==> src/rtl/trap_pkg.sv <==
// Shared types and constants for the trap sequencer: FSM states, interrupt
// cause codes, the mtvec mode encoding, and trap target helpers.
package trap_pkg;

  typedef enum logic [1:0] {
    RUN      = 2'd0,
    DRAIN    = 2'd1,
    REDIRECT = 2'd2,
    SLEEP    = 2'd3
  } state_t;

  localparam logic [3:0] CAUSE_MSI = 4'd3;
  localparam logic [3:0] CAUSE_MTI = 4'd7;
  localparam logic [3:0] CAUSE_MEI = 4'd11;

  localparam logic [1:0] MTVEC_MODE_VECTORED = 2'b01;

  function automatic logic [31:0] trap_base(input logic [31:0] mtvec);
    return {mtvec[31:2], 2'b00};
  endfunction

  // Vectored interrupt entry: base + 4*cause.
  function automatic logic [31:0] vector_target(input logic [31:0] mtvec, input logic [3:0] cause);
    return trap_base(mtvec) + {26'd0, cause, 2'b00};
  endfunction

endpackage

==> src/rtl/trap_sequencer_if.sv <==
// Bundle of writeback, interrupt, CSR and fetch/hazard signals seen by the
// trap sequencer; slave is the sequencer side, master the core side.
interface trap_sequencer_if;
  logic        valid_in;
  logic        exception_in;
  logic [3:0]  ecause_in;
  logic [31:0] pc_in;
  logic [31:0] next_pc_in;
  logic        mret_in;
  logic        wfi_in;
  logic        msip;
  logic        mtip;
  logic        meip;
  logic        mie_global;
  logic [2:0]  mie_mask;
  logic [31:0] mtvec_in;
  logic [31:0] mepc_in;

  logic        flush;
  logic        redirect_valid;
  logic [31:0] redirect_pc;
  logic        trap_commit;
  logic        mret_commit;
  logic [3:0]  trap_cause;
  logic        trap_interrupt;
  logic [31:0] trap_epc;
  logic        sleeping;

  modport slave (
    input  valid_in, exception_in, ecause_in, pc_in, next_pc_in, mret_in, wfi_in,
           msip, mtip, meip, mie_global, mie_mask, mtvec_in, mepc_in,
    output flush, redirect_valid, redirect_pc, trap_commit, mret_commit,
           trap_cause, trap_interrupt, trap_epc, sleeping
  );

  modport master (
    output valid_in, exception_in, ecause_in, pc_in, next_pc_in, mret_in, wfi_in,
           msip, mtip, meip, mie_global, mie_mask, mtvec_in, mepc_in,
    input  flush, redirect_valid, redirect_pc, trap_commit, mret_commit,
           trap_cause, trap_interrupt, trap_epc, sleeping
  );
endinterface

==> src/rtl/trap_sequencer_irq_priority.sv <==
// Combinational interrupt resolver: masks pending lines, reports wake/irq and
// picks the highest-priority cause (MEI > MTI > MSI).
module irq_priority
  import trap_pkg::*;
(
  input  logic [2:0] pending,
  input  logic [2:0] mask,
  input  logic       global_en,
  output logic       irq,
  output logic       wake,
  output logic [3:0] cause
);

  logic [2:0] pend;

  assign pend = pending & mask;
  assign wake = |pend;
  assign irq  = wake & global_en;

  always_comb begin
    cause = 4'd0;
    if (pend[2]) begin
      cause = CAUSE_MEI;
    end else if (pend[1]) begin
      cause = CAUSE_MTI;
    end else if (pend[0]) begin
      cause = CAUSE_MSI;
    end
  end

endmodule

==> src/rtl/trap_sequencer.sv <==
// Trap entry / mret / WFI sequencer beside writeback: flush, drain, commit CSR
// strobes and issue one fetch redirect. TRAP_VECTORED_EN enables vectored irq entry.
module trap_sequencer
  import trap_pkg::*;
#(
  parameter int FLUSH_CYCLES = 2
) (
  input  logic             clk,
  input  logic             reset_n,
  trap_sequencer_if.slave  bus
);

  localparam int CNT_W = $clog2(FLUSH_CYCLES + 1);

  state_t              state_reg, state_next;
  logic [CNT_W-1:0]    cnt_reg, cnt_next;
  logic [31:0]         target_reg, target_next;
  logic [31:0]         resume_reg, resume_next;
  logic                redirect_valid_reg;
  logic [31:0]         redirect_pc_reg;

  logic                irq, wake;
  logic [3:0]          irq_cause;
  logic [31:0]         irq_target;
  logic [31:0]         base;

  logic                flush_c, trap_commit_c, mret_commit_c, intr_c;
  logic [3:0]          cause_c;
  logic [31:0]         epc_c;

  irq_priority u_irq_priority (
    .pending   ({bus.meip, bus.mtip, bus.msip}),
    .mask      (bus.mie_mask),
    .global_en (bus.mie_global),
    .irq       (irq),
    .wake      (wake),
    .cause     (irq_cause)
  );

  assign base = trap_base(bus.mtvec_in);

`ifdef TRAP_VECTORED_EN
  assign irq_target = (bus.mtvec_in[1:0] == MTVEC_MODE_VECTORED) ?
                      vector_target(bus.mtvec_in, irq_cause) : base;
`else
  assign irq_target = base;
`endif

  always_comb begin
    state_next    = state_reg;
    cnt_next      = cnt_reg;
    target_next   = target_reg;
    resume_next   = resume_reg;
    flush_c       = 1'b0;
    trap_commit_c = 1'b0;
    mret_commit_c = 1'b0;
    intr_c        = 1'b0;
    cause_c       = 4'd0;
    epc_c         = 32'd0;

    case (state_reg)
      RUN: begin
        if (bus.valid_in) begin
          if (irq) begin
            trap_commit_c = 1'b1;
            intr_c        = 1'b1;
            cause_c       = irq_cause;
            epc_c         = bus.pc_in;
            target_next   = irq_target;
          end else if (bus.exception_in) begin
            trap_commit_c = 1'b1;
            cause_c       = bus.ecause_in;
            epc_c         = bus.pc_in;
            target_next   = base;
          end else if (bus.mret_in) begin
            mret_commit_c = 1'b1;
            target_next   = bus.mepc_in;
          end else if (bus.wfi_in && !wake) begin
            flush_c     = 1'b1;
            resume_next = bus.next_pc_in;
            state_next  = SLEEP;
          end
          if (trap_commit_c || mret_commit_c) begin
            flush_c    = 1'b1;
            cnt_next   = CNT_W'(FLUSH_CYCLES);
            state_next = DRAIN;
          end
        end
      end
      DRAIN: begin
        flush_c  = 1'b1;
        cnt_next = cnt_reg - CNT_W'(1);
        if (cnt_reg == CNT_W'(1)) begin
          state_next = REDIRECT;
        end
      end
      REDIRECT: begin
        state_next = RUN;
      end
      SLEEP: begin
        flush_c = 1'b1;
        if (wake) begin
          if (irq) begin
            trap_commit_c = 1'b1;
            intr_c        = 1'b1;
            cause_c       = irq_cause;
            epc_c         = resume_reg;
            target_next   = irq_target;
          end else begin
            target_next = resume_reg;
          end
          cnt_next   = CNT_W'(FLUSH_CYCLES);
          state_next = DRAIN;
        end
      end
      default: state_next = RUN;
    endcase
  end

  always_ff @(posedge clk or negedge reset_n) begin
    if (!reset_n) begin
      state_reg          <= RUN;
      cnt_reg            <= '0;
      target_reg         <= '0;
      resume_reg         <= '0;
      redirect_valid_reg <= 1'b0;
      redirect_pc_reg    <= '0;
    end else begin
      state_reg          <= state_next;
      cnt_reg            <= cnt_next;
      target_reg         <= target_next;
      resume_reg         <= resume_next;
      redirect_valid_reg <= (state_next == REDIRECT);
      if (state_next == REDIRECT) begin
        redirect_pc_reg <= target_reg;
      end
    end
  end

  // Mealy outputs are gated so that every output is low while reset is held.
  assign bus.flush          = flush_c & reset_n;
  assign bus.trap_commit    = trap_commit_c & reset_n;
  assign bus.mret_commit    = mret_commit_c & reset_n;
  assign bus.trap_interrupt = intr_c & reset_n;
  assign bus.trap_cause     = reset_n ? cause_c : 4'd0;
  assign bus.trap_epc       = reset_n ? epc_c : 32'd0;
  assign bus.sleeping       = (state_reg == SLEEP);
  assign bus.redirect_valid = redirect_valid_reg;
  assign bus.redirect_pc    = redirect_pc_reg;

endmodule

==> src/flat_wrapper.sv <==
// flat-port wrapper written by rule: the top's interface ports become plain ports
module trap_sequencer_flat import trap_pkg::*;
#(
  parameter int FLUSH_CYCLES = 2
)
  (clk, reset_n, bus_valid_in, bus_exception_in, bus_ecause_in, bus_pc_in, bus_next_pc_in, bus_mret_in, bus_wfi_in, bus_msip, bus_mtip, bus_meip, bus_mie_global, bus_mie_mask, bus_mtvec_in, bus_mepc_in, bus_flush, bus_redirect_valid, bus_redirect_pc, bus_trap_commit, bus_mret_commit, bus_trap_cause, bus_trap_interrupt, bus_trap_epc, bus_sleeping);
  trap_sequencer_if bus_i ();
  input  logic clk;
  input  logic reset_n;
  input wire logic [$bits(bus_i.valid_in)-1:0] bus_valid_in;
  input wire logic [$bits(bus_i.exception_in)-1:0] bus_exception_in;
  input wire logic [$bits(bus_i.ecause_in)-1:0] bus_ecause_in;
  input wire logic [$bits(bus_i.pc_in)-1:0] bus_pc_in;
  input wire logic [$bits(bus_i.next_pc_in)-1:0] bus_next_pc_in;
  input wire logic [$bits(bus_i.mret_in)-1:0] bus_mret_in;
  input wire logic [$bits(bus_i.wfi_in)-1:0] bus_wfi_in;
  input wire logic [$bits(bus_i.msip)-1:0] bus_msip;
  input wire logic [$bits(bus_i.mtip)-1:0] bus_mtip;
  input wire logic [$bits(bus_i.meip)-1:0] bus_meip;
  input wire logic [$bits(bus_i.mie_global)-1:0] bus_mie_global;
  input wire logic [$bits(bus_i.mie_mask)-1:0] bus_mie_mask;
  input wire logic [$bits(bus_i.mtvec_in)-1:0] bus_mtvec_in;
  input wire logic [$bits(bus_i.mepc_in)-1:0] bus_mepc_in;
  output wire logic [$bits(bus_i.flush)-1:0] bus_flush;
  output wire logic [$bits(bus_i.redirect_valid)-1:0] bus_redirect_valid;
  output wire logic [$bits(bus_i.redirect_pc)-1:0] bus_redirect_pc;
  output wire logic [$bits(bus_i.trap_commit)-1:0] bus_trap_commit;
  output wire logic [$bits(bus_i.mret_commit)-1:0] bus_mret_commit;
  output wire logic [$bits(bus_i.trap_cause)-1:0] bus_trap_cause;
  output wire logic [$bits(bus_i.trap_interrupt)-1:0] bus_trap_interrupt;
  output wire logic [$bits(bus_i.trap_epc)-1:0] bus_trap_epc;
  output wire logic [$bits(bus_i.sleeping)-1:0] bus_sleeping;
  assign bus_i.valid_in = bus_valid_in;
  assign bus_i.exception_in = bus_exception_in;
  assign bus_i.ecause_in = bus_ecause_in;
  assign bus_i.pc_in = bus_pc_in;
  assign bus_i.next_pc_in = bus_next_pc_in;
  assign bus_i.mret_in = bus_mret_in;
  assign bus_i.wfi_in = bus_wfi_in;
  assign bus_i.msip = bus_msip;
  assign bus_i.mtip = bus_mtip;
  assign bus_i.meip = bus_meip;
  assign bus_i.mie_global = bus_mie_global;
  assign bus_i.mie_mask = bus_mie_mask;
  assign bus_i.mtvec_in = bus_mtvec_in;
  assign bus_i.mepc_in = bus_mepc_in;
  assign bus_flush = bus_i.flush;
  assign bus_redirect_valid = bus_i.redirect_valid;
  assign bus_redirect_pc = bus_i.redirect_pc;
  assign bus_trap_commit = bus_i.trap_commit;
  assign bus_mret_commit = bus_i.mret_commit;
  assign bus_trap_cause = bus_i.trap_cause;
  assign bus_trap_interrupt = bus_i.trap_interrupt;
  assign bus_trap_epc = bus_i.trap_epc;
  assign bus_sleeping = bus_i.sleeping;
  trap_sequencer #(.FLUSH_CYCLES(FLUSH_CYCLES)) u_core (.clk(clk), .reset_n(reset_n), .bus(bus_i));
endmodule
==> config.mk <==
export PLATFORM = asap7
export DESIGN_NAME = trap_sequencer_flat
export DESIGN_NICKNAME = d
export VERILOG_FILES = /design/src/rtl/trap_pkg.sv /design/src/rtl/trap_sequencer_if.sv /design/src/rtl/trap_sequencer_irq_priority.sv /design/src/rtl/trap_sequencer.sv /design/src/flat_wrapper.sv
export SDC_FILE = /design/constraint.sdc
export NUM_CORES = 1
export LEC_CHECK = 0
export ABC_AREA = 1
export BUFFER_PORTS_ARGS = -buffer_cell BUFx2_ASAP7_75t_R
export CELL_PAD_IN_SITES_DETAIL_PLACEMENT = 1
export CELL_PAD_IN_SITES_GLOBAL_PLACEMENT = 2
export CORE_MARGIN = 1
export CORE_UTILIZATION = 36
export CORNER = BC
export DETAILED_ROUTE_END_ITERATION = 8
export PLACE_DENSITY = 0.95
export SLEW_MARGIN = 40
export SYNTH_ARGS = -nofsm -noshare
export SYNTH_HDL_FRONTEND = slang
export SYNTH_SLANG_ARGS = --single-unit
==> constraint.sdc <==
# times in ps, capacitances in fF
create_clock -name clk -period 470 [get_ports clk]
set_input_delay 94 -clock clk [delete_from_list [all_inputs] [get_ports clk]]
set_output_delay 94 -clock clk [all_outputs]
set_load 10 [all_outputs]
Word level (Yosys, flattened, before mapping). Cells that the tools add are included.

Register bits after elaboration: 101. Input port bits: 145.

$add $sub $neg: 1. Eq/ne operators: 9. Muxes and demuxes: 61. Bitwise operators: 9. Reductions and logical operators: 11.

Operators by type and width (number): two-way mux 32 bit (12); one-hot mux 32 bit (2 select lines) (2); two-way mux 4 bit (7); two-way mux 2 bit (12); two-way mux 1 bit (21); one-hot mux 2 bit (4 select lines) (1); one-hot mux 4 bit (2 select lines) (1); AND reduction 4 bit (2); equality test 2 bit (second input constant) (3); one-hot mux 1 bit (2 select lines) (3); one-hot mux 2 bit (3 select lines) (1); AND reduction 6 bit (1); AND 1 bit (5); equality test 2 x 1 -> 1 bit (second input constant) (2); != test 2 x 1 -> 1 bit (second input constant) (2); != test 4 x 3 -> 1 bit (second input constant) (1); AND 3 bit (1); two-way mux 3 bit (1); NOT 1 bit (3); nonzero test 3 bit (1); OR reduction 3 bit (1); zero test 2 bit (1); != test 2 bit (second input constant) (1); nonzero test 2 bit (1); 5 further kinds (5).

Depth between registers and ports, before layout. Gate-level depths: netlist of run 1.

Depth in word-level cells: 12. Gate-level depth with buffers: 10. Gate-level depth less buffers: 8.

Cells and area by module. From an unflattened synthesis of run 1, not the netlist that was laid out.

Cell total of the unflattened synthesis: 802. Area, all modules: 101.462 µm².

Modules (own cells, without submodules): trap_sequencer (instances 1, cells an instance 793, area each 100.529 µm², sequential area each 38.287 µm²); irq_priority (instances 1, cells an instance 9, area each 0.933 µm², sequential area each 0.000 µm²).

Worst setup path after synthesis of run 1. No wires, ideal clock.

Kind: input -> output. Start point: in bus_mtip. End point: out bus_trap_cause[0]. Arrival: 274.2 ps. Data required time: 376.0 ps. Path slack: 101.8 ps. Stages: 9. Buffers on the path: 1. Path through: NAND2x1 NAND2x1 OAI21x1 NAND2x2 BUFx6f NAND2x1 AO21x1 INVx1 OA21x2.

Word-level cells in the longest chain between the ends: 7.

Ends and longest elaborated chain: from (decl) (RTL line flat_wrapper.sv:18) `input wire logic [$bits(bus_i.mtip)-1:0] bus_mtip;`; AND 3 bit (*) (RTL line trap_sequencer_irq_priority.sv:16) `assign pend = pending & mask;`; OR reduction 3 bit or two-way mux 3 bit (tied branches) (RTL line trap_sequencer_irq_priority.sv:17, trap_sequencer_irq_priority.sv:24); AND 1 bit or two-way mux 4 bit (tied branches) (RTL line trap_sequencer_irq_priority.sv:18, trap_sequencer_irq_priority.sv:22); two-way mux 4 bit, on equally long branches (RTL line trap_sequencer.sv:103, trap_sequencer.sv:64); two-way mux 4 bit, on equally long branches (RTL line trap_sequencer.sv:102, trap_sequencer.sv:63); one-hot mux 4 bit (2 select lines) (*) (RTL line trap_sequencer.sv:61) `case (state_reg)`; two-way mux 4 bit (*) (RTL line trap_sequencer.sv:145) `assign bus.trap_cause = reset_n ? cause_c : 4'd0;`; to (decl) (RTL line flat_wrapper.sv:29) `output wire logic [$bits(bus_i.trap_cause)-1:0] bus_trap_cause;`.

Every way passes the cells marked *; elsewhere a longest branch is shown, timed or not.

Worst setup path after layout of run 1.
Start point: in bus_mtip. End point: out bus_trap_epc[10].

Word-level cells in the longest chain between the ends: 7.

Ends and longest elaborated chain: AND 3 bit (*) (RTL line trap_sequencer_irq_priority.sv:16); OR reduction 3 bit (*) (RTL line trap_sequencer_irq_priority.sv:17) `assign wake = |pend;`; AND 1 bit (RTL line trap_sequencer_irq_priority.sv:18) `assign irq = wake & global_en;`; two-way mux 32 bit, on equally long branches (RTL line trap_sequencer.sv:103, trap_sequencer.sv:64); two-way mux 32 bit, on equally long branches (RTL line trap_sequencer.sv:102, trap_sequencer.sv:63); one-hot mux 32 bit (2 select lines) (*) (RTL line trap_sequencer.sv:61); two-way mux 32 bit (*) (RTL line trap_sequencer.sv:146) `assign bus.trap_epc = reset_n ? epc_c : 32'd0;`; to (decl) (RTL line flat_wrapper.sv:31) `output wire logic [$bits(bus_i.trap_epc)-1:0] bus_trap_epc;`.

Marks and branches as above.

==> impl_results.md, run 1 <==
- Postcts setup bufs: 0
- Slowest stage delay, CP: 68 ps
- Ys Warns: 1
- Max_slew headroom: 51.1%
- Placed Cells: 1,227
- Static leakage: 60.5 nW
- Resized Gates After CTS: 0
- IO Pins: 219
- VDD IR-drop max: 5.29 mV
- Avg Inst Size Synth: 0.125 sq um
- Seq/Total Area, Yosys: 36.6%
- Fmax: 2310 MHz
- Slew Limit Fails: 0
- Fin cells: 1,245
- CTS Hold Bufs: 0
- Switch Pwr: 0.000963 W
- Initial DRC Count: 170
- Gpl congestion: 0.551
- Final ANT Viol Nets: 0
- Crit path arrival time: 339 ps
- Routed wire per std cell: 2.19 um
- Comb pwr share: 60.8%
- Critical path capture point type: output pin
- DIE AREA: 363 sq um
- CTS tree: done
- Clk pwr share: 10.2%
- Period utilization: 92.1%
- Final setup vio count: 0
- Via density: 6.74
- Clk slew on worst S/H paths: 24 ps
- Layout cell share with drive strength beyond 1: 26.5%
- Outcome: finished, final reports clean
- DR pass1 iterations: 4
- DP HPWL: 2100 um
- Switch share: 51.1%
- Seq pwr share: 29.0%
- CP max-delay cell: NOR2x1
- Cell Pwr Density: 14,900 nW/um^2
- Synth Cell Area: 105 sq um
- Final standard cell area without fillers: 127 sq um
- Drt drc: 0
- Longest Clk Path Bufs: 2
- Sum Neg Setup Slack: 0 ps
- Internal power: 0.000921 W
- Period minus WS final: 433 ps
- Crit path required time: 376 ps
- Row count: 62
- Final Hold Viols: 0
- Cell chain of the critical path: BUFx2 -> NAND2x1 -> NAND2x1 -> OAI21x1 -> NOR2x1 -> AO32x1 -> AND2x2 -> BUFx2
- Placed Instance Area: 124 sq um
- Ant. Diodes: 0
- DIE HEIGHT: 19.0 um
- Via count: 8,397
- First-pass GRT wire length: 4250 um
- Synthesis-to-layout area growth: 21.0%
- Max Cap Violations: 0
- Pin count of the biggest net entering global routing: 63
- RSZ-0062 raised after global routing: no
- H-tree depth: 3
- Global route overflow: 0
- Post-synthesis cell type count: 22
- All-Layer GR Usage: 9.21%
- Die width: 19.0 um
- Initial core utilization: 36.7%
- Root Buffer Master: BUFx4
- CTS Buf Count: 9
- Sinks on Clock Net: 101
- CP delay by family, top: simple AND/OR/NAND/NOR gates
- Worst Setup Path Type: in2out
- Worst Skew: 4.40 ps
- Worst-Skew Late Latency: 52 ps
- Vias in the first global route: 7,976
- FF+latch count, synth: 101
- Mapped Cells: 840
- Final core utilization: 44.4%
- Core area: 285 sq um
- Buf+Inv Stages, Crit Path: 2
- Drt total wl: 2730 um
- Final Total Pwr: 0.00188 W
- Worst min-delay path class: reg2reg
- PortBufs: 216
- Actual slew at the worst max-slew pin: 156 ps
- CP Launch Type: primary input
- Peak fanout along the critical path: 33
- Fin nets: 1,261
-- layout make-up --
class                      count  area [sq um]
tap                          124          3.62
clock buffer                  11          1.22
sequential                   101          38.3
inverter                     147          6.49
timing repair buffer         235          17.7
multi-input combinational    521          54.2
clock inverter                 5         0.700
fill                        1967           158
tie                          101          4.42
-- per-stage QoR --
| step | hold slack [ps] | setup slack [ps] |
|---|---|---|
| floorplan | 40.4 | 102 |
| global placement | 42.2 | 43.8 |
| detailed placement | 42.0 | 41.5 |
| CTS | 42.4 | 41.5 |
| global route | 45.5 | 25.0 |
| finish | 42.9 | 37.1 |
-- logic make-up (layout without fill, tap and decap cells) --
group                  count (synthesis)  count (layout)  share of synthesized area (%)
AO/OA/AOI/OAI                        268             268                           28.0
AND/OR/NAND/NOR                      253             253                           23.8
buffers and inverters                217             398                           11.6
flip-flops                           101             101                           36.6
other                                  1             101                         0.0418
-- per-layer routing --
metal / track usage [%] / vias up / routed length (um)
M4: 2.90 / 150 / 230
M6: 0 / 2 / 0
M5: 4.57 / 2 / 196
M2: 20.3 / 4606 / 1030
M3: 17.6 / 438 / 1270
M1: - / 3199 / -
M7: 0 / - / 0
-- path summary, 6_finish.rpt --
check                                     from                          to  slack [ps]  depth (start not counted)
max                                   bus_mtip            bus_trap_epc[10]          37                          8
min                          u_core.cnt_reg[0]           u_core.cnt_reg[0]          43                          1
max reg2reg                u_core.state_reg[1]        u_core.target_reg[7]         149                          8
min reg2reg                  u_core.cnt_reg[0]           u_core.cnt_reg[0]          43                          1
max in group asynchronous              reset_n   u_core.bus.redirect_pc[7]         339                          2
min in group asynchronous              reset_n  u_core.bus.redirect_pc[28]          49                          1
-- power groups by stage --
stage               combinational (W)  sequential [W]  clock, W
global placement              0.00114        0.000556         0
floorplan                     0.00100        0.000543         0
detailed placement            0.00114        0.000558         0
CTS                           0.00115        0.000548  0.000195
global route                  0.00120        0.000555  0.000203
finish                        0.00114        0.000547  0.000193
-- cell usage in the layout (no fill, tap or decap), types with 34 or more instances in the layout --
| cell | instances |
|---|---|
| BUFx2 | 216 |
| NAND2x1 | 42 |
| AND2x2 | 36 |
| NAND3x1 | 35 |
| NOR2x1 | 68 |
| INVx1 | 144 |
| AOI21x1 | 35 |
| DFFASRHQNx1 | 101 |
| AND3x1 | 68 |
| TIEHIx1 | 101 |
| AO32x1 | 34 |
| OAI21x1 | 126 |
| AO21x1 | 67 |
-- Yosys cell counts --
cell type / count / area share, %
AND2x2: 36 / 3.0
NOR2x2: 2 / 0.28
NAND2x2: 1 / 0.14
OAI21x1: 126 / 14
AND4x1: 1 / 0.098
AO32x1: 34 / 3.8
BUFx2: 58 / 4.0
OAI22x1: 2 / 0.28
AND3x1: 68 / 5.7
BUFx3: 6 / 0.50
NOR2x1: 68 / 5.7
DFFASRHQNx1: 101 / 37
BUFx6f: 6 / 0.84
INVx2: 1 / 0.056
OA21x2: 4 / 0.39
NAND2x1: 42 / 3.5
INVx3: 1 / 0.070
INVx1: 145 / 6.1
TIEHIx1: 1 / 0.042
AOI21x1: 35 / 3.9
NAND3x1: 35 / 5.4
AO21x1: 67 / 5.6
Power figures use the tool's default switching activity.
==> run 2: changes to the inputs <==
--- a/config.mk
+++ b/config.mk
@@ -6,6 +6,7 @@
 export NUM_CORES = 1
 export LEC_CHECK = 0
 export ABC_AREA = 1
+export ABC_CLOCK_PERIOD_IN_PS = 470
 export BUFFER_PORTS_ARGS = -buffer_cell BUFx2_ASAP7_75t_R
 export CELL_PAD_IN_SITES_DETAIL_PLACEMENT = 1
 export CELL_PAD_IN_SITES_GLOBAL_PLACEMENT = 2
@@ -17,4 +18,6 @@
 export SLEW_MARGIN = 40
 export SYNTH_ARGS = -nofsm -noshare
 export SYNTH_HDL_FRONTEND = slang
+export SYNTH_HIERARCHICAL = 1
+export SYNTH_MINIMUM_KEEP_SIZE = 0
 export SYNTH_SLANG_ARGS = --single-unit
==> run 2 against run 1 <==
Against the previous run:
- worst hold slack better by 0.76 ps
- count of clock-buffer cells in the layout fell by 1
- core utilization grew 1.3 points
- sequential share of layout area is 0.12 points higher
- area after synthesis down 3.0%
- power up 8.9%
- sequential power grew 21%
- worst setup slack improved by 28 ps
- critical path depth fell by 1
- fmax grew 6.9%
==> impl_results.md, run 2 <==
- Drt drc: 0
- Synth area leader: DFFASRHQNx1
- Vias in the first global route: 7,569
- DIE AREA: 353 sq um
- Root Buffer Master: BUFx4
- Avg Inst Size Synth: 0.127 sq um
- Resized Gates After CTS: 0
- CTS Buf Count: 9
- Postcts setup bufs: 0
- Via count: 7,678
- Main combinational cell family by area after synthesis: compound AO/OA/AOI/OAI gates
- Seq/Total Area, Yosys: 37.7%
- Clk slew on worst S/H paths: 22 ps
- Peak fanout along the critical path: 17
- Synth cell count leaders: NOR2x1, INVx1, DFFASRHQNx1
- Max Cap Violations: 0
- Static leakage: 66.2 nW
- DR pass1 iterations: 4
- Internal power: 0.00103 W
- Die width: 18.8 um
- Initial DRC Count: 99
- Ant. Diodes: 0
- RSZ-0062 raised after global routing: no
- Synthesis-to-layout area growth: 24.3%
- Synth top area share: 37.7%
- Worst Setup Path Type: reg2out
- All-Layer GR Usage: 8.84%
- Fmax: 2470 MHz
- First-pass GRT wire length: 3890 um
- Final ANT Viol Nets: 0
- Area share of fa/ha/maj cells after synthesis: 0%
- Period utilization: 86.2%
- Final core utilization: 45.7%
- Sinks on Clock Net: 101
- Post-synthesis compound-gate area fraction: 26.8%
- Global route overflow: 0
- Row count: 61
- Post-synthesis cell type count: 25
- Ys Warns: 34
- Sum Neg Setup Slack: 0 ps
- Top flip-flop cell by instance count after synthesis: DFFASRHQNx1
- Most common cell after layout, fill and taps aside: BUFx2
- CTS Hold Bufs: 0
- Layout cell share with drive strength beyond 1: 30.9%
- Pin count of the biggest net entering global routing: 74
- Mapped Cells: 802
- Xor/xnor share of the synthesized area: 0%
- PortBufs: 216
- Final Total Pwr: 0.00205 W
- Drt total wl: 2490 um
- Final Hold Viols: 0
- CP Launch Type: register
- Comb pwr share: 58.5%
- FF+latch count, synth: 101
- Commonest non-fill, non-tap cells in the layout: BUFx2, NOR2x1, INVx1, DFFASRHQNx1, TIEHIx1
- Simple-gate portion of the synthesized area: 25.6%
- Core area: 276 sq um
- Actual slew at the worst max-slew pin: 151 ps
- Via density: 6.26
- Worst min-delay path class: reg2reg
- H-tree depth: 3
- Initial core utilization: 36.8%
- IO Pins: 219
- Worst-Skew Late Latency: 51 ps
- Switch share: 49.6%
- Longest Clk Path Bufs: 2
- Final WS setup: 64.9 ps
- Placement Setup Slack: 76.1 ps
- Fin cells: 1,226
- Fin nets: 1,245
- DP HPWL: 1990 um
- Period minus WS final: 405 ps
- Clk pwr share: 9.2%
- Gpl congestion: 0.561
- Routed wire per std cell: 2.03 um
- DIE HEIGHT: 18.8 um
- CTS tree: done
- Critical path capture point type: output pin
- Worst Skew: 3.75 ps
- Crit path arrival time: 311 ps
- Final setup vio count: 0
- Switch Pwr: 0.00102 W
- Seq pwr share: 32.3%
- VDD IR-drop max: 4.22 mV
- Slew Limit Fails: 0
- Crit path required time: 376 ps
- Most frequent cell after synthesis: NOR2x1
- Top cells by area, synth: DFFASRHQNx1, NOR2x1, OAI21x1
- Max_slew headroom: 52.9%
- Cell Pwr Density: 16,300 nW/um^2
- Async set-reset flop share out of synthesis: 100%
- Outcome: finished, final reports clean
- Placed Cells: 1,210
- Synth Cell Area: 101 sq um
[run 2: critical path: stages (launching register included)]
cell and delay (ps):
DFFASRHQNx1 75, NAND2x2 27, NOR2x2 19, AND2x2 44, BUFx6f 31, AOI22x1 14
NOR2x1 9, BUFx2 28
[run 2: path summary, 6_finish.rpt]
kind	start	end	slack (ps)	cells past startpoint
min reg2reg	u_core/cnt_reg[0]	u_core/cnt_reg[0]	44	1
min	u_core/cnt_reg[0]	u_core/cnt_reg[0]	44	1
max	u_core/state_reg[0]	bus_trap_epc[24]	65	7
min in group asynchronous	reset_n	u_core/resume_reg[17]	52	2
max reg2reg	u_core/state_reg[0]	u_core/target_reg[4]	173	7
max in group asynchronous	reset_n	u_core/target_reg[26]	351	3
[run 2: cell families after synthesis]
group	after synthesis
other	1
flip-flops	101
AO/OA/AOI/OAI	237
AND/OR/NAND/NOR	287
buffers and inverters	176
[run 2: stage by stage]
| stage | hold slack (ps) | cell area (sq um) |
|---|---|---|
| global placement | 43.2 | 123 |
| detailed placement | 44.2 | 124 |
| finish | 43.6 | 126 |
| CTS | 44.2 | 126 |
| global route | 44.9 | 126 |
| floorplan | 41.9 | 106 |
[run 2: power groups by stage]
stage	Sequential (W)	Clock [W]	Combinational, W
after floorplan	0.000649	0	0.00102
after global placement	0.000672	0	0.00119
after detailed placement	0.000676	0	0.00121
after CTS	0.000665	0.000193	0.00121
after global routing	0.000674	0.000202	0.00126
final	0.000662	0.000189	0.00120
[run 2: layout make-up]
cell class | count | area [sq um]
Inverter | 120 | 5.32
Tap cell | 122 | 3.56
Tie cell | 101 | 4.42
Timing Repair Buffer | 243 | 19.3
Sequential cell | 101 | 38.3
Fill cell | 1963 | 150
Multi-Input combinational cell | 524 | 53.4
Clock inverter | 5 | 0.714
Clock buffer | 10 | 1.15
[run 2: routing by layer]
metal  up-vias  track usage, %  routed length [um]
M1        3007               -                   -
M2        4113            20.2                 994
M3         370            15.4                1050
M4         184            2.99                 192
M5           2            5.58                 253
M6           2               0                   0
M7           -               0                   0
==> run 3: changes to the inputs <==
--- a/config.mk
+++ b/config.mk
@@ -5,7 +5,7 @@
 export SDC_FILE = /design/constraint.sdc
 export NUM_CORES = 1
 export LEC_CHECK = 0
-export ABC_AREA = 1
+export ABC_AREA = 0
 export ABC_CLOCK_PERIOD_IN_PS = 470
 export BUFFER_PORTS_ARGS = -buffer_cell BUFx2_ASAP7_75t_R
 export CELL_PAD_IN_SITES_DETAIL_PLACEMENT = 1
==> run 3 against run 2 <==
Against the previous run:
- flip-flop and latch count stayed put
- area after synthesis is 11% lower
- sequential power rose by 3%
- fmax decreased by 4.0%
- clock power grew 4%
- largest power group unchanged
- final cell count shrank 14%
- critical path depth did not move
==> impl_results.md, run 3 <==
- Synth cell count leaders: DFFASRHQNx1, INVx1, AO21x1, NOR2x1, NAND2x1
- IO Pins: 219
- Final ANT Viol Nets: 0
- DIE AREA: 319 sq um
- Worst Setup Path Type: in2out
- Crit path arrival time: 328 ps
- Hold path start: u_core/target_reg[19]
- Fin nets: 1,078
- Routed wire per std cell: 2.13 um
- Most frequent cell after synthesis: DFFASRHQNx1
- Placed Instance Area: 110 sq um
- Resized Gates After CTS: 0
- Reg-to-reg critical path startpoint: u_core/state_reg[0]
- Final standard cell area without fillers: 112 sq um
- Most common cell after layout, fill and taps aside: BUFx2
- Initial core utilization: 36.5%
- Ys Warns: 34
- Max Cap Violations: 0
- VDD IR-drop max: 6.18 mV
- CTS Hold Bufs: 0
- Final Hold Viols: 0
- DIE HEIGHT: 17.8 um
- Max_slew headroom: 47.6%
- Postcts setup bufs: 0
- Synth area leader: DFFASRHQNx1
- Worst min-delay path class: reg2reg
- Commonest non-fill, non-tap cells in the layout: BUFx2, DFFASRHQNx1, TIEHIx1, INVx1
- Placement Setup Slack: 46.7 ps
- Most frequent CP cell: BUFx2
- Die width: 17.8 um
- Outcome: finished, final reports clean
- DP HPWL: 1770 um
- Synth top area share: 42.3%
- FF-to-FF End: u_core/target_reg[14]
- Top flip-flop cell by instance count after synthesis: DFFASRHQNx1
- Final WS setup: 47.9 ps
- Peak fanout along the critical path: 36
- Row count: 58
- Period minus WS final: 422 ps
- Final setup vio count: 0
- H-tree depth: 3
- R2r setup slk: 176 ps
- Longest Clk Path Bufs: 2
- Global route overflow: 0
- Initial DRC Count: 121
- Switch share: 44.1%
- M3 WL post-DR: 904 um
- Crit path required time: 376 ps
- Fmax: 2370 MHz
- Vias in the first global route: 6,429
- Sum Neg Setup Slack: 0 ps
- Worst Skew: 4.94 ps
- DR pass1 iterations: 4
- Clk pwr share: 10.8%
- Post-synthesis cell type count: 28
- Placed Cells: 1,038
- Sinks on Clock Net: 101
- Comb pwr share: 51.7%
- CTS tree: done
- Ant. Diodes: 0
- Static leakage: 58.1 nW
- Slew Limit Fails: 0
- CP max-delay cell: AND3x1
- R2R cell count: 6
- Depth of the worst hold-timing path: 2
- Hold Crit Endpoint: u_core/bus.redirect_pc[19]
- Via density: 6.38
- Layout cell share with drive strength beyond 1: 41.5%
- Seq/Total Area, Yosys: 42.3%
- Final Total Pwr: 0.00181 W
- Drt drc: 0
- Core area: 248 sq um
- Mapped Cells: 650
- Seq pwr share: 37.5%
- Internal power: 0.00101 W
- Fin cells: 1,054
- Avg Inst Size Synth: 0.139 sq um
- Pin count of the biggest net entering global routing: 67
- Period utilization: 89.8%
- Worst-Skew Late Latency: 52 ps
- Synthesis-to-layout area growth: 24.3%
- Gpl congestion: 0.553
- PortBufs: 216
- Clk slew on worst S/H paths: 27 ps
- Async set-reset flop share out of synthesis: 100%
- WL M4: 190 um
- FF+latch count, synth: 101
- Switch Pwr: 0.000798 W
- CP Launch Type: primary input
- Critical path capture point type: output pin
- Synth Cell Area: 90.4 sq um
- Drt total wl: 2240 um
- First-pass GRT wire length: 3430 um
- M2 WL: 871 um
- RSZ-0062 raised after global routing: no
- Top cells by area, synth: DFFASRHQNx1, AO31x2, AO21x1
- Crit path from: bus_mie_mask[1]
- All-Layer GR Usage: 8.50%
- Cell chain of the critical path: BUFx2 -> AO222x2 -> AND2x4 -> AND3x1 -> AO22x1 -> AND2x2 -> BUFx2
- Slowest stage delay, CP: 62 ps
- CTS Buf Count: 9
- Cell Pwr Density: 16,100 nW/um^2
- Actual slew at the worst max-slew pin: 168 ps
- Via count: 6,723
- Root Buffer Master: BUFx4
run 3: changes by cell type in the layout (fill, tap and decap cells not counted), sizes merged, moves of 33 or more:
| cell | before | now |
|---|---|---|
| OAI21 | 99 | 1 |
| NOR2 | 196 | 67 |
| OR2 | 0 | 33 |
| INV | 124 | 77 |
| AO22 | 0 | 36 |
| AOI21 | 34 | 1 |
run 3: layer usage:
metal / track usage, % / vias up / share of wire [%]
M3: 14.2 / 382 / 40
M6: 0 / 0 / 0
M4: 2.86 / 211 / 8.5
M1: - / 2589 / -
M2: 19.0 / 3539 / 39
M7: 0 / - / 0
M5: 6.63 / 2 / 12
run 3: through the flow:
step	hold slack (ps)	util (%)
floorplan	48.4	-
global placement	48.8	44.5
detailed placement	48.9	44.5
CTS	46.9	45.4
global route	47.4	45.4
finish	46.2	45.4
run 3: critical path, delay by kind of cell:
family                 cells  cell delay [ps]
AO/OA/AOI/OAI              2               78
buffers and inverters      2               38
AND/OR/NAND/NOR            3              103
run 3: cell type report:
class                      instances  area (sq um)
inverter                          73          3.19
fill                            1671           135
multi-input combinational        421          44.2
sequential                       101          38.3
tap                              116          3.38
clock buffer                      10          1.09
timing repair buffer             226          16.8
clock inverter                     6          1.08
tie                              101          4.42
run 3: cells by family (layout without fill, tap and decap cells):
group	after synthesis	in the layout	share of synthesized area, %
simple gates	244	244	24.1
compound gates	176	176	24.6
flops	101	101	42.3
xor+xnor	1	1	0.177
buf+inv	127	315	8.75
other cells	1	101	0.0484
run 3: how the worst max path moves through the flow:
stage	end	slack [ps]	depth (start not counted)
5_1_grt	bus_trap_epc[3]	38	7
6_report	bus_trap_epc[12]	48	7
2_1_floorplan	bus_trap_cause[0]	125	6
3_5_place_dp	bus_trap_epc[8]	47	7
4_1_cts	bus_trap_epc[8]	47	7
3_3_place_gp	bus_trap_epc[8]	50	7
run 3: power by group through the flow:
stage / clock network [W] / logic [W] / registers [W]
2_1_floorplan: 0 / 0.000826 / 0.000665
3_3_place_gp: 0 / 0.000933 / 0.000688
3_5_place_dp: 0 / 0.000942 / 0.000691
4_1_cts: 0.000198 / 0.000944 / 0.000680
5_1_grt: 0.000207 / 0.000977 / 0.000690
6_report: 0.000196 / 0.000937 / 0.000679
